--- config.mk ---
export PLATFORM = asap7
export DESIGN_NAME = eros_safe_csr_responder
export DESIGN_NICKNAME = d
export VERILOG_FILES = /design/src/rtl/eros_safe_csr_responder.sv
export SDC_FILE = /design/constraint.sdc
export NUM_CORES = 1
export LEC_CHECK = 0
export BUFFER_PORTS_ARGS = -buffer_cell BUFx2_ASAP7_75t_R
export CAP_MARGIN = 0
export CELL_PAD_IN_SITES_DETAIL_PLACEMENT = 1
export CELL_PAD_IN_SITES_GLOBAL_PLACEMENT = 2
export CORE_MARGIN = 1
export CORE_UTILIZATION = 33
export CORNER = BC
export DETAILED_ROUTE_END_ITERATION = 16
export MAX_ROUTING_LAYER = M5
export PLACE_DENSITY = 0.93
export REMOVE_ABC_BUFFERS = 1
export SYNTH_ARGS = -nofsm -noshare
export SYNTH_HDL_FRONTEND = slang
export SYNTH_SLANG_ARGS = --single-unit
--- constraint.sdc ---
# times in ps, capacitances in fF
create_clock -name clk_i -period 245 [get_ports clk_i]
set_clock_uncertainty 10 [all_clocks]
set_input_delay 49 -clock clk_i [delete_from_list [all_inputs] [get_ports clk_i]]
set_output_delay 49 -clock clk_i [all_outputs]
set_load 2 [all_outputs]
--- src/rtl/eros_safe_csr_responder.sv ---
// eros_safe_csr_responder: OBI safe CPU register window with halt/resume sequencer and mismatch interrupt
package eros_safe_csr_pkg;
    typedef enum logic {EDGE, LEVEL} interrupt_type_e;
endpackage

module eros_safe_csr_responder
    import eros_safe_csr_pkg::*;
#(
    parameter logic [31:0]     BaseAddr      = 32'h2000_0000,
    parameter int unsigned     NCores        = 3,
    parameter int unsigned     TimeoutCycles = 1024,
    parameter interrupt_type_e IntcType      = EDGE
) (
    input  logic              clk_i,
    input  logic              rst_ni,
    input  logic              req_i,
    input  logic              we_i,
    input  logic [3:0]        be_i,
    input  logic [31:0]       addr_i,
    input  logic [31:0]       wdata_i,
    output logic              gnt_o,
    output logic              rvalid_o,
    output logic [31:0]       rdata_o,
    input  logic [NCores-1:0] halted_i,
    input  logic              mismatch_i,
    output logic [NCores-1:0] halt_req_o,
    output logic              resume_o,
    output logic [31:0]       boot_addr_o,
    output logic [1:0]        mode_o,
    output logic              irq_o
);
    localparam int unsigned Cw = $clog2(TimeoutCycles);
    localparam logic [Cw-1:0] CntLast = Cw'(TimeoutCycles - 1);

    typedef enum logic [1:0] {IDLE, HALT, RESUME} state_e;

    state_e        state_q, state_n;
    logic [Cw-1:0] cnt_q, cnt_n;
    logic [2:0]    ctrl_q, pend_q, pend_n, w1c;
    logic [31:0]   boot_q, rdata_q, rdata_n, status, byte_mask, offset;
    logic [5:0]    idx;
    logic          sticky_q, sticky_n, mm_prev_q, rvalid_q;
    logic          wr, start, done_set, to_set, mm_set, unused_bits;

    assign offset      = addr_i - BaseAddr;
    assign idx         = offset[7:2];
    assign unused_bits = ^{offset[31:8], offset[1:0]};
    assign wr          = req_i & we_i;
    assign byte_mask   = {{8{be_i[3]}}, {8{be_i[2]}}, {8{be_i[1]}}, {8{be_i[0]}}};
    assign start       = wr && idx == 6'h01 && be_i[0] && wdata_i[0] && state_q == IDLE;
    assign w1c         = (wr && idx == 6'h04 && be_i[0]) ? wdata_i[2:0] : 3'b000;
    assign mm_set      = (IntcType == LEVEL) ? mismatch_i : mismatch_i & ~mm_prev_q;

    always_comb begin
        status = '0;
        status[0] = state_q != IDLE;
        status[1] = sticky_q;
        status[8 +: NCores] = halted_i;
    end

    assign rdata_n = (!req_i || we_i) ? 32'h0 :
                     idx == 6'h00 ? {29'h0, ctrl_q} :
                     idx == 6'h02 ? status :
                     idx == 6'h03 ? boot_q :
                     idx == 6'h04 ? {29'h0, pend_q} : 32'h0;

    always_comb begin
        state_n  = state_q;
        cnt_n    = cnt_q;
        sticky_n = sticky_q;
        done_set = 1'b0;
        to_set   = 1'b0;
        unique case (state_q)
            IDLE: if (start) begin
                state_n  = HALT;
                cnt_n    = '0;
                sticky_n = 1'b0;
            end
            // completion wins over timeout when both happen in the same cycle
            HALT: if (&halted_i) begin
                state_n  = RESUME;
                done_set = 1'b1;
            end else if (cnt_q == CntLast) begin
                state_n  = IDLE;
                to_set   = 1'b1;
                sticky_n = 1'b1;
            end else begin
                cnt_n = cnt_q + 1'b1;
            end
            RESUME: state_n = IDLE;
            default: state_n = IDLE;
        endcase
        pend_n = (pend_q & ~w1c) | {to_set, done_set, mm_set};
    end

    always_ff @(posedge clk_i or negedge rst_ni) begin
        if (!rst_ni) begin
            state_q   <= IDLE;
            cnt_q     <= '0;
            sticky_q  <= 1'b0;
            pend_q    <= '0;
            ctrl_q    <= '0;
            boot_q    <= '0;
            mm_prev_q <= 1'b0;
            rvalid_q  <= 1'b0;
            rdata_q   <= '0;
        end else begin
            state_q   <= state_n;
            cnt_q     <= cnt_n;
            sticky_q  <= sticky_n;
            pend_q    <= pend_n;
            mm_prev_q <= mismatch_i;
            rvalid_q  <= req_i;
            rdata_q   <= rdata_n;
            if (wr && idx == 6'h00 && be_i[0]) ctrl_q <= wdata_i[2:0];
            if (wr && idx == 6'h03) boot_q <= (boot_q & ~byte_mask) | (wdata_i & byte_mask);
        end
    end

    assign gnt_o       = req_i;
    assign rvalid_o    = rvalid_q;
    assign rdata_o     = rdata_q;
    assign halt_req_o  = {NCores{state_q == HALT}};
    assign resume_o    = state_q == RESUME;
    assign boot_addr_o = boot_q;
    assign mode_o      = ctrl_q[1:0];
    assign irq_o       = ctrl_q[2] & |pend_q;
endmodule

### Yosys cells after proc, flatten, opt, wreduce, memory -nomap -nowiden

Cells that the tools add are included.

* register bits after elaboration: 85
* latch bits: 0
* bits in writable memories: 0
* memory bits (read-only): 0
* bits of input ports: 76
* output and inout port bits: 73
* logic and storage cells: 77
* memories kept: 0

* add/subtract/negate cells: 2
* multipliers: 0
* divide/modulo/power cells: 0
* order comparisons: 0
* equal/unequal tests: 12
* shift-type cells: 0
* muxes and demuxes: 23
* bitwise operators: 11
* reductions and logical operators: 20

Operators by type and width (number)
* 2-to-1 mux 32 bit: 4
* bitwise AND 32 bit: 2
* NOT 32 bit: 1
* OR 32 bit: 1
* 2-to-1 mux 10 bit: 3
* case mux 10 bit (2 select lines): 1
* equality test 6 x 2 -> 1 bit (second input constant): 2
* adder 10 x 1 -> 10 bit (second input constant): 1
* equality test 10 bit (second input constant): 1
* logical AND 1 bit: 9
* 2-to-1 mux 1 bit: 8
* AND reduction 4 bit: 2
* subtractor 8 x 1 -> 8 bit (second input constant): 1
* equality test 6 x 1 -> 1 bit (second input constant): 1
* equality test 6 x 3 -> 1 bit (second input constant): 1
* logical NOT 6 bit: 1
* 2-to-1 mux 2 bit: 3
* 2-to-1 mux 3 bit: 2
* != test 2 bit (second input constant): 3
* case mux 2 bit (2 select lines): 1
* nonzero test 2 bit: 2
* bitwise AND 1 bit: 3
* bitwise AND 3 bit: 1
* != test 3 x 1 -> 1 bit (second input constant): 1
* 13 further kinds: 13

### Logic depth before layout (Yosys ltp)

Gate-level depths: netlist (run 1).

* word-level depth: 8
* gate-level depth with buffers: 7
* depth with buffers taken out: 5

### Worst setup path before layout (run 1)

Ideal clock, no wire load.

* path type: register -> register
* start: register cnt_q[0]
* end: register cnt_q[6]
* setup time: 14.8 ps
* arrival: 199.9 ps
* required time: 220.2 ps
* path slack: 20.3 ps
* stages on the path, launching flop included: 7
* path buffers: 1
* period minus slack after synthesis: 224.7 ps
* path through: DFFASRHQNx1 BUFx6f OR5x1 OR4x2 NAND2x2 AO32x1 OA211x2

* cells in the longest elaborated chain, start to end: 4
* elaborated cells on any way between the ends: 7
* those cells by class: 1 x add/sub; 2 x eq/ne; 3 x mux; 1 x reduce/logical

RTL lines
* from (decl): line 38 `logic [Cw-1:0] cnt_q, cnt_n;`
* from (signal assigned): line 109 `cnt_q <= cnt_n;`
* adder 10 x 1 -> 10 bit: line 88 `cnt_n = cnt_q + 1'b1;`
* 2-to-1 mux 10 bit: line 83 `end else if (cnt_q == CntLast) begin`
* 2-to-1 mux 10 bit: line 80 `HALT: if (&halted_i) begin`
* case mux 10 bit (2 select lines): line 73 `unique case (state_q)`

Parallel ways exist; a longest one is shown, timed or not. The select of a mux whose other input is x is not followed.
A chain may end at the register's enable or synchronous reset.

### Worst setup path in the final report (run 1)

* start: register cnt_q[4]
* end: register cnt_q[6]

Same word-level chain as after synthesis.

==> results.yml, run 1 <==
logic_synthesis:
  async_flop_share: 1.000
  synth_top_area_frac: 0.5767
  synth_commonest_cells: "DFFASRHQNx1, INVx1, NOR2x1, AO21x1, OA21x2"
  ys.flop_type: "DFFASRHQNx1"
  synth.distinct_cells: 31
  synth_cells: 374
  ys_seq_area_frac: 0.5767
  synth_area_leaders: "DFFASRHQNx1, NOR2x1, INVx1, AO21x1, OA21x2"
  synth_warnings: 1
  syn-mean-instance-area_um2: 0.1494
  yosysMostFrequentCell: "DFFASRHQNx1"
  ys_ff_latch: 85
  yosys.area.top_type: "DFFASRHQNx1"
  syn-cell-area_um2: 55.87
floorplan:
  start_util: 0.3397
  dieHeight_um: 15.01
  pin_count: 149
  die_w_um: 15.01
  coreArea_um2: 164.5
  fp-row-count: 47
  die_area_um2: 225.3
min_path:
  hp-class: "in2async"
grt:
  grt_use_m3: 0.1317
  overflow: 0
  grt_first_pass_wirelength_um: 2019
  grt_pass1_vias: 4024
  grt_use_total: 0.09111
  grt_start_max_net_pins: 31
  grt_use_m4: 0.01949
  grt-busiest-layer: "M2"
  m2_usage: 0.1622
clock_tree:
  post_cts_resize_count: 0
  cts-root-buf: "BUFx4"
  cts_buffers: 9
  htreeDepth: 3
  clkSlewWorstSetupHoldPaths_ps: 20
  cts.sinks: 85
  clk_latency_ps: 48
  cts_buffer_depth: 2
  cts_tree: "built"
power:
  ir_drop_uv: 3700
  swShare: 0.3121
  comb_power_share: 0.212
  pwr_density_cell_nw_per_um2: 14150
  p_leak_nw: 37.38
  seqPwrFrac: 0.445
  pwr-share-clk: 0.343
  internal_power_mw: 0.7248
  switchingPower_mw: 0.3289
route:
  ant_nets: 0
  via_per_inst: 5.779
  vias: 4080
  totalWireLength_um: 1292
  wl_m4_um: 90
  m2_length_um: 537
  drt-initial-drc-count: 83
  detail_route.first_pass.iterations: 3
  wl_m3_um: 597
  post_drt_wl_per_cell_um: 1.830
  drc: 0
critical_path:
  start_kind: "flop"
  worstPathRequired_ps: 270
  crit_path_max_fanout: 15
  cp-end-kind: "flop"
  worstPathArrival_ps: 260
  worstSetupPathType: "reg2reg"
sta:
  setup_tns_ps: 0
  worst_slack_ps: 10.40
  min_period_ps: 234.6
  slew-limit-headroom: 0.6994
  final-max-slew-violation-count: 0
  hold_viol_final: 0
  clock.fmax_ghz: 4.263
  tightest_slew_ps: 96.18
  fin_crit_sh: 0.9575
  rsz0062_at_grt: "false"
  setup_violations: 0
place:
  post-place-cells: 669
  pre_cts_slack_ps: 13.99
  routabilityCongestion: 0.6088
  io_buffers: 122
  dpl.hpwl_um: 1022
flow_run:
  drv_cap: 0
cells_and_area:
  nets: 684
  drive_gt1_frac: 0.3546
  final_cells: 706
  area_growth_pct: 33.25
  antennaDiodeCount: 0
outcome:
  outcome: "completed"
-- final cells by class --
class,count,area [um2]
repair buffers,159,11.98
inverters,78,3.412
flip-flops and latches,85,32.22
multi-input cells,190,18.47
fillers,1099,90.02
clock buffers,13,1.735
clock inverters,2,0.1604
well taps,94,2.741
tie cells,85,3.718
-- worst max-delay path, stage by stage (launching register included) --
cell         delay, ps
DFFASRHQNx1         52
OR5x1               38
OR4x2               41
NAND2x2             31
AO32x1              26
OA211x2             20
-- worst paths after layout --
kind | endpoint | slack, ps | startpoint | cells after the start
worst max-delay path | cnt_q[6] | 10 | cnt_q[4] | 5
worst min-delay path | boot_addr_o[9] | 2 | rst_ni | 1
worst max register to register | cnt_q[6] | 10 | cnt_q[4] | 5
worst min register to register | rdata_o[2] | 28 | boot_addr_o[2] | 1
max in group asynchronous | boot_addr_o[27] | 159 | rst_ni | 2
min in group clk_i | state_q[1] | 2 | halted_i[0] | 2
-- cells by family (layout without fill, tap and decap cells) --
group,after synthesis,count (layout),synth area share
other,1,85,0.0007829
AOI/OAI and AO/OA,82,82,0.1521
buffers and inverters,98,252,0.09186
and+or+nand+nor,108,108,0.1785
DFF,85,85,0.5767
-- stage by stage --
| step | instance area [um2] | utilization | power [mW] | hold WS [ps] |
|---|---|---|---|---|
| finish | 74.45 | 0.4527 | 1.054 | 1.837 |
| global route | 74.45 | 0.4527 | 1.090 | 0.09302 |
| CTS | 72.91 | 0.4434 | 1.055 | 0.06335 |
| detailed placement | 70.95 | 0.4314 | 0.6969 | 28.96 |
| global placement | 70.95 | 0.4314 | 0.6914 | 28.73 |
| floorplan | 57.82 | - | 0.6110 | 22.10 |
-- state kept, by name, summed over array words and instances, names as in the netlist, 2 cells and up --
signal,count
boot_addr_o,32
cnt_q,10
ctrl_q,3
pend_q,3
rdata_o,32
state_q,2
-- timing repair --
item,4_1_cts,5_1_grt
hold buffers,1,21
endpoints found under the hold margin,1,21
setup buffers,0,0
-- power by group through the flow --
stage               clock, mW  sequential, mW  combinational (mW)
CTS                     0.369           0.470               0.217
floorplan                   0           0.481               0.130
finish                  0.362           0.469               0.223
global route            0.383           0.472               0.235
detailed placement          0           0.481               0.216
global placement            0           0.480               0.212
-- placed cells by master (no fill, tap or decap), types with 7 or more instances in the layout --
master,count
AND2x2,8
AND4x1,7
AO21x1,36
BUFx2,144
BUFx3,12
BUFx4,9
DFFASRHQNx1,85
INVx1,78
NAND2x1,9
NOR2x1,54
OA21x2,20
OAI21x1,12
TIEHIx1,85
-- layer usage --
| metal | share of wire | vias to the layer above |
|---|---|---|
| M7 | 0 | - |
| M6 | 0 | 0 |
| M5 | 0.051 | 0 |
| M4 | 0.070 | 67 |
| M3 | 0.46 | 242 |
| M2 | 0.42 | 2219 |
| M1 | - | 1552 |
No activity file was read; power rests on OpenSTA's default activity.
==> run 2: changes to the inputs <==
Settings changed: CELL_PAD_IN_SITES_GLOBAL_PLACEMENT 2 to 1, CORE_UTILIZATION 33 to 40, PLACE_DENSITY 0.93 to 0.92, RECOVER_POWER from default to 50.
==> run 2 against run 1 <==
Utilization increased by 9.0 points. Wire length up 3.7%. Register-to-register slack barely moved. Global-route usage increased by 1.8 points. Flip-flop and latch count unchanged. Maximum frequency hardly changed. Cell area is 0.31% lower. Count of clock-buffer cells in the layout is 3 lower. Sequential power about the same. Largest cell class unchanged. Highest routed layer unchanged.
==> results.yml, run 2 (same netlist as run 1, synthesis figures left out) <==
sta:
  fin_crit_sh: 0.9584
  setup_violations: 0
  min_period_ps: 234.8
  clock.fmax_ghz: 4.259
  hold_viol_final: 0
  setup_tns_ps: 0
  rsz0062_at_grt: "false"
  final-max-slew-violation-count: 0
  tightest_slew_ps: 91.87
  hold-worst-slack_ps: 1.156
  slew-limit-headroom: 0.7129
critical_path:
  cp-end-kind: "flop"
  reg2reg_to: "cnt_q[6]"
  worstPathRequired_ps: 270
  start_kind: "flop"
  ff2ff_setup_slack_ps: 10
  worstSetupPathType: "reg2reg"
  reg2reg_from: "cnt_q[3]"
  worstPathArrival_ps: 260
  crit_path_max_fanout: 15
  ff2ff_path_depth: 5
grt:
  overflow: 0
  grt_use_total: 0.1093
  grt_first_pass_wirelength_um: 2037
  grt_start_max_net_pins: 29
  grt_pass1_vias: 3995
route:
  ant_nets: 0
  drc: 0
  post_drt_wl_per_cell_um: 1.903
  drt-initial-drc-count: 60
  totalWireLength_um: 1340
  via_per_inst: 6.004
  vias: 4227
  detail_route.first_pass.iterations: 3
clock_tree:
  htreeDepth: 3
  cts_buffer_depth: 2
  clkSlewWorstSetupHoldPaths_ps: 20
  cts_tree: "built"
  cts-root-buf: "BUFx4"
  post_cts_resize_count: 0
  cts.sinks: 85
  cts_buffers: 9
  clk_latency_ps: 48
place:
  routabilityCongestion: 0.5952
  io_buffers: 122
  dpl.hpwl_um: 1026
floorplan:
  die_w_um: 13.82
  dieHeight_um: 13.82
  fp-row-count: 43
  start_util: 0.4088
  coreArea_um2: 136.7
  pin_count: 149
  die_area_um2: 190.9
power:
  pwr_density_cell_nw_per_um2: 13770
  p_leak_nw: 37.09
  ir_drop_uv: 4811
cells_and_area:
  utilization: 0.5430
  area_growth_pct: 32.83
  drive_gt1_frac: 0.3608
  antennaDiodeCount: 0
  final_common_cell: "BUFx2"
  final_cell_mix: "BUFx2, DFFASRHQNx1, TIEHIx1, INVx1, NOR2x1"
  nets: 689
flow_run:
  drv_cap: 0
min_path:
  hp-class: "in2async"
outcome:
  outcome: "completed"
run 2: cell count changes in the layout (fill, tap and decap cells not counted):
cell | before | now
INVx4 | 1 | 0
BUFx2 | 144 | 157
INVx3 | 1 | 2
INVx5 | 0 | 4
BUFx8 | 2 | 0
BUFx6f | 3 | 2
BUFx3 | 12 | 5
BUFx12 | 2 | 1
run 2: power by group:
group	internal [mW]	switching, mW
Combinational	0.112	0.113
Sequential	0.429	0.0402
Clock	0.133	0.195
Total	0.674	0.348
run 2: layer usage:
metal  wire (um)  global-route usage  vias to the layer above
M7             0                   -                        -
M6             0                   -                        0
M5            57             0.03399                        0
M4           115             0.02329                       63
M3           681              0.1655                      285
M2           485              0.1891                     2316
M1             -                   -                     1563
run 2: metrics by stage:
| step | total power [mW] | area, um2 | std cells | setup WS, ps |
|---|---|---|---|---|
| floorplan | 0.6110 | 57.82 | 438 | 1.606 |
| CTS | 1.020 | 72.90 | 683 | 10.34 |
| detailed placement | 0.6970 | 70.68 | 660 | 14.53 |
| global route | 1.058 | 74.21 | 704 | 5.284 |
| global placement | 0.6904 | 70.68 | 660 | 17.11 |
| finish | 1.022 | 74.21 | 704 | 10.18 |
run 2: worst max-delay path, stage by stage, from the launching register on:
cell	delay (ps)
DFFASRHQNx1	53
OR5x1	38
OR4x2	41
NAND2x2	32
AO32x1	26
OA211x2	20
run 2: final cells by class:
type,instances,area [um2]
fillers,1009,62.46
flip-flops and latches,85,32.22
multi-input cells,190,18.47
repair buffers,164,12.17
tie cells,85,3.718
inverters,78,3.412
well taps,86,2.508
clock buffers,10,1.152
clock inverters,6,0.5540
run 2: what timing repair did:
item,in CTS,in global routing
endpoints found under the setup margin,0,0
hold endpoints to repair,6,21
setup buffers,0,0
hold buffers,7,21
run 2: worst max-delay path by stage:
stage	endpoint	slack (ps)	startpoint
after floorplan	cnt_q[6]	2	cnt_q[0]
final	cnt_q[6]	10	cnt_q[3]
after CTS	cnt_q[6]	10	cnt_q[3]
after global placement	cnt_q[6]	17	cnt_q[3]
after detailed placement	cnt_q[6]	15	cnt_q[3]
after global routing	cnt_q[6]	5	cnt_q[3]
==> run 3: changes to the inputs <==
Settings changed: CELL_PAD_IN_SITES_DETAIL_PLACEMENT 1 to default, CELL_PAD_IN_SITES_GLOBAL_PLACEMENT 1 to default, CORE_UTILIZATION 40 to 52, PLACE_DENSITY 0.92 to 0.93.
==> run 3 against run 2 <==
First-iteration DRC count increased by 97%. Sequential power hardly changed. Worst hold slack better by 5.3 ps. Utilization increased by 16 points. Clock power shrank 5%. Critical endpoint unchanged. Wire length down 13%. Critical path depth unchanged. Non-clock buffer count increased by 4. Combinational power about the same.
==> results.yml, run 3 (same netlist as run 1, synthesis figures left out) <==
route:
  drc: 0
  post_drt_wl_per_cell_um: 1.666
  totalWireLength_um: 1163
  vias: 4152
  via_per_inst: 5.948
  ant_nets: 0
  detail_route.first_pass.iterations: 3
  drt-initial-drc-count: 118
floorplan:
  start_util: 0.5280
  die_area_um2: 152.9
  die_w_um: 12.37
  fp-row-count: 38
  pin_count: 149
  coreArea_um2: 105.8
  dieHeight_um: 12.37
min_path:
  hp-class: "in2reg"
  hold_end: "ctrl_q[2]"
  min_path_cells: 2
  min_from: "wdata_i[2]"
clock_tree:
  cts-root-buf: "BUFx2"
  cts_setup_buffers: 0
  cts_tree: "built"
  clk_latency_ps: 48
  post_cts_resize_count: 0
  htreeDepth: 3
  clkSlewWorstSetupHoldPaths_ps: 30
  cts.sinks: 85
  cts_buffer_depth: 2
  cts_buffers: 9
critical_path:
  start_kind: "flop"
  reg2reg_from: "cnt_q[3]"
  crit_path_max_fanout: 15
  worstSetupPathType: "reg2reg"
  worstPathArrival_ps: 260
  ff2ff_setup_slack_ps: 9
  ff2ff_path_depth: 5
  worstPathRequired_ps: 269
  cp-end-kind: "flop"
  reg2reg_to: "cnt_q[6]"
cells_and_area:
  fin_area_um2: 73.96
  drive_gt1_frac: 0.3650
  area_growth_pct: 32.38
  antennaDiodeCount: 0
  nets: 693
  utilization: 0.6990
  final_cell_mix: "BUFx2, DFFASRHQNx1, TIEHIx1, INVx1, NOR2x1"
  final_common_cell: "BUFx2"
flow_run:
  drv_cap: 0
sta:
  setup_tns_ps: 0
  min_period_ps: 236.2
  slew-limit-headroom: 0.6679
  hold-worst-slack_ps: 6.445
  tightest_slew_ps: 106.3
  setup_violations: 0
  final-max-slew-violation-count: 0
  fin_crit_sh: 0.9642
  clock.fmax_ghz: 4.233
  hold_viol_final: 0
  rsz0062_at_grt: "false"
place:
  dpl.hpwl_um: 887.9
  routabilityCongestion: 0.5821
  io_buffers: 122
  place_area_um2: 70.10
grt:
  grt_use_total: 0.1200
  grt_first_pass_wirelength_um: 1809
  grt_pass1_vias: 3918
  overflow: 0
  grt_start_max_net_pins: 34
power:
  p_leak_nw: 36.66
  pwr_density_cell_nw_per_um2: 13570
  ir_drop_uv: 5340
outcome:
  outcome: "completed"
[run 3: metal layers]
layer  global-route usage  vias to the layer above  routed length (um)
M3                 0.1824                      330                 561
M2                 0.2005                     2183                 373
M6                      -                        0                   0
M4                0.03053                       68                 161
M5                0.04164                        0                  67
M7                      -                        -                   0
M1                      -                     1571                   -
[run 3: worst max-delay path by stage]
| stage | startpoint | to | slack [ps] | cells after the start |
|---|---|---|---|---|
| 2_1_floorplan | cnt_q[0] | cnt_q[6] | 2 | 5 |
| 3_3_place_gp | cnt_q[3] | cnt_q[6] | 19 | 5 |
| 3_5_place_dp | cnt_q[3] | cnt_q[6] | 15 | 5 |
| 4_1_cts | cnt_q[3] | cnt_q[6] | 11 | 5 |
| 5_1_grt | cnt_q[3] | cnt_q[6] | 3 | 5 |
| 6_report | cnt_q[3] | cnt_q[6] | 9 | 5 |
[run 3: what timing repair did]
action                     4_1_cts  5_1_grt
setup endpoints to repair        0        0
hold buffers                    11       23
hold endpoints to repair        10       22
[run 3: power by group]
group	internal [mW]	switching, mW	leakage, nW
combinational	0.113	0.112	25.8
clock	0.138	0.173	1.20
sequential	0.429	0.0398	9.67
[run 3: worst max-delay path, stage by stage, from the launching register on]
cell and delay (ps):
DFFASRHQNx1 54, OR5x1 37, OR4x2 41, NAND2x2 32
AO32x1 27, OA211x2 21
[run 3: metrics by stage]
step	setup WS, ps	power, mW	instances
3_5_place_dp	15.42	0.6937	648
6_report	8.762	1.004	698
3_3_place_gp	19.16	0.6884	648
5_1_grt	3.409	1.036	698
2_1_floorplan	1.606	0.6110	438
4_1_cts	10.63	1.000	675
[run 3: layout make-up]
type / count / area, um2
clock buffers: 14 / 1.443
inverters: 78 / 3.412
well taps: 76 / 2.216
repair buffers: 168 / 12.32
flip-flops and latches: 85 / 32.22
fillers: 514 / 31.86
tie cells: 85 / 3.718
multi-input cells: 190 / 18.47
clock inverters: 2 / 0.1604
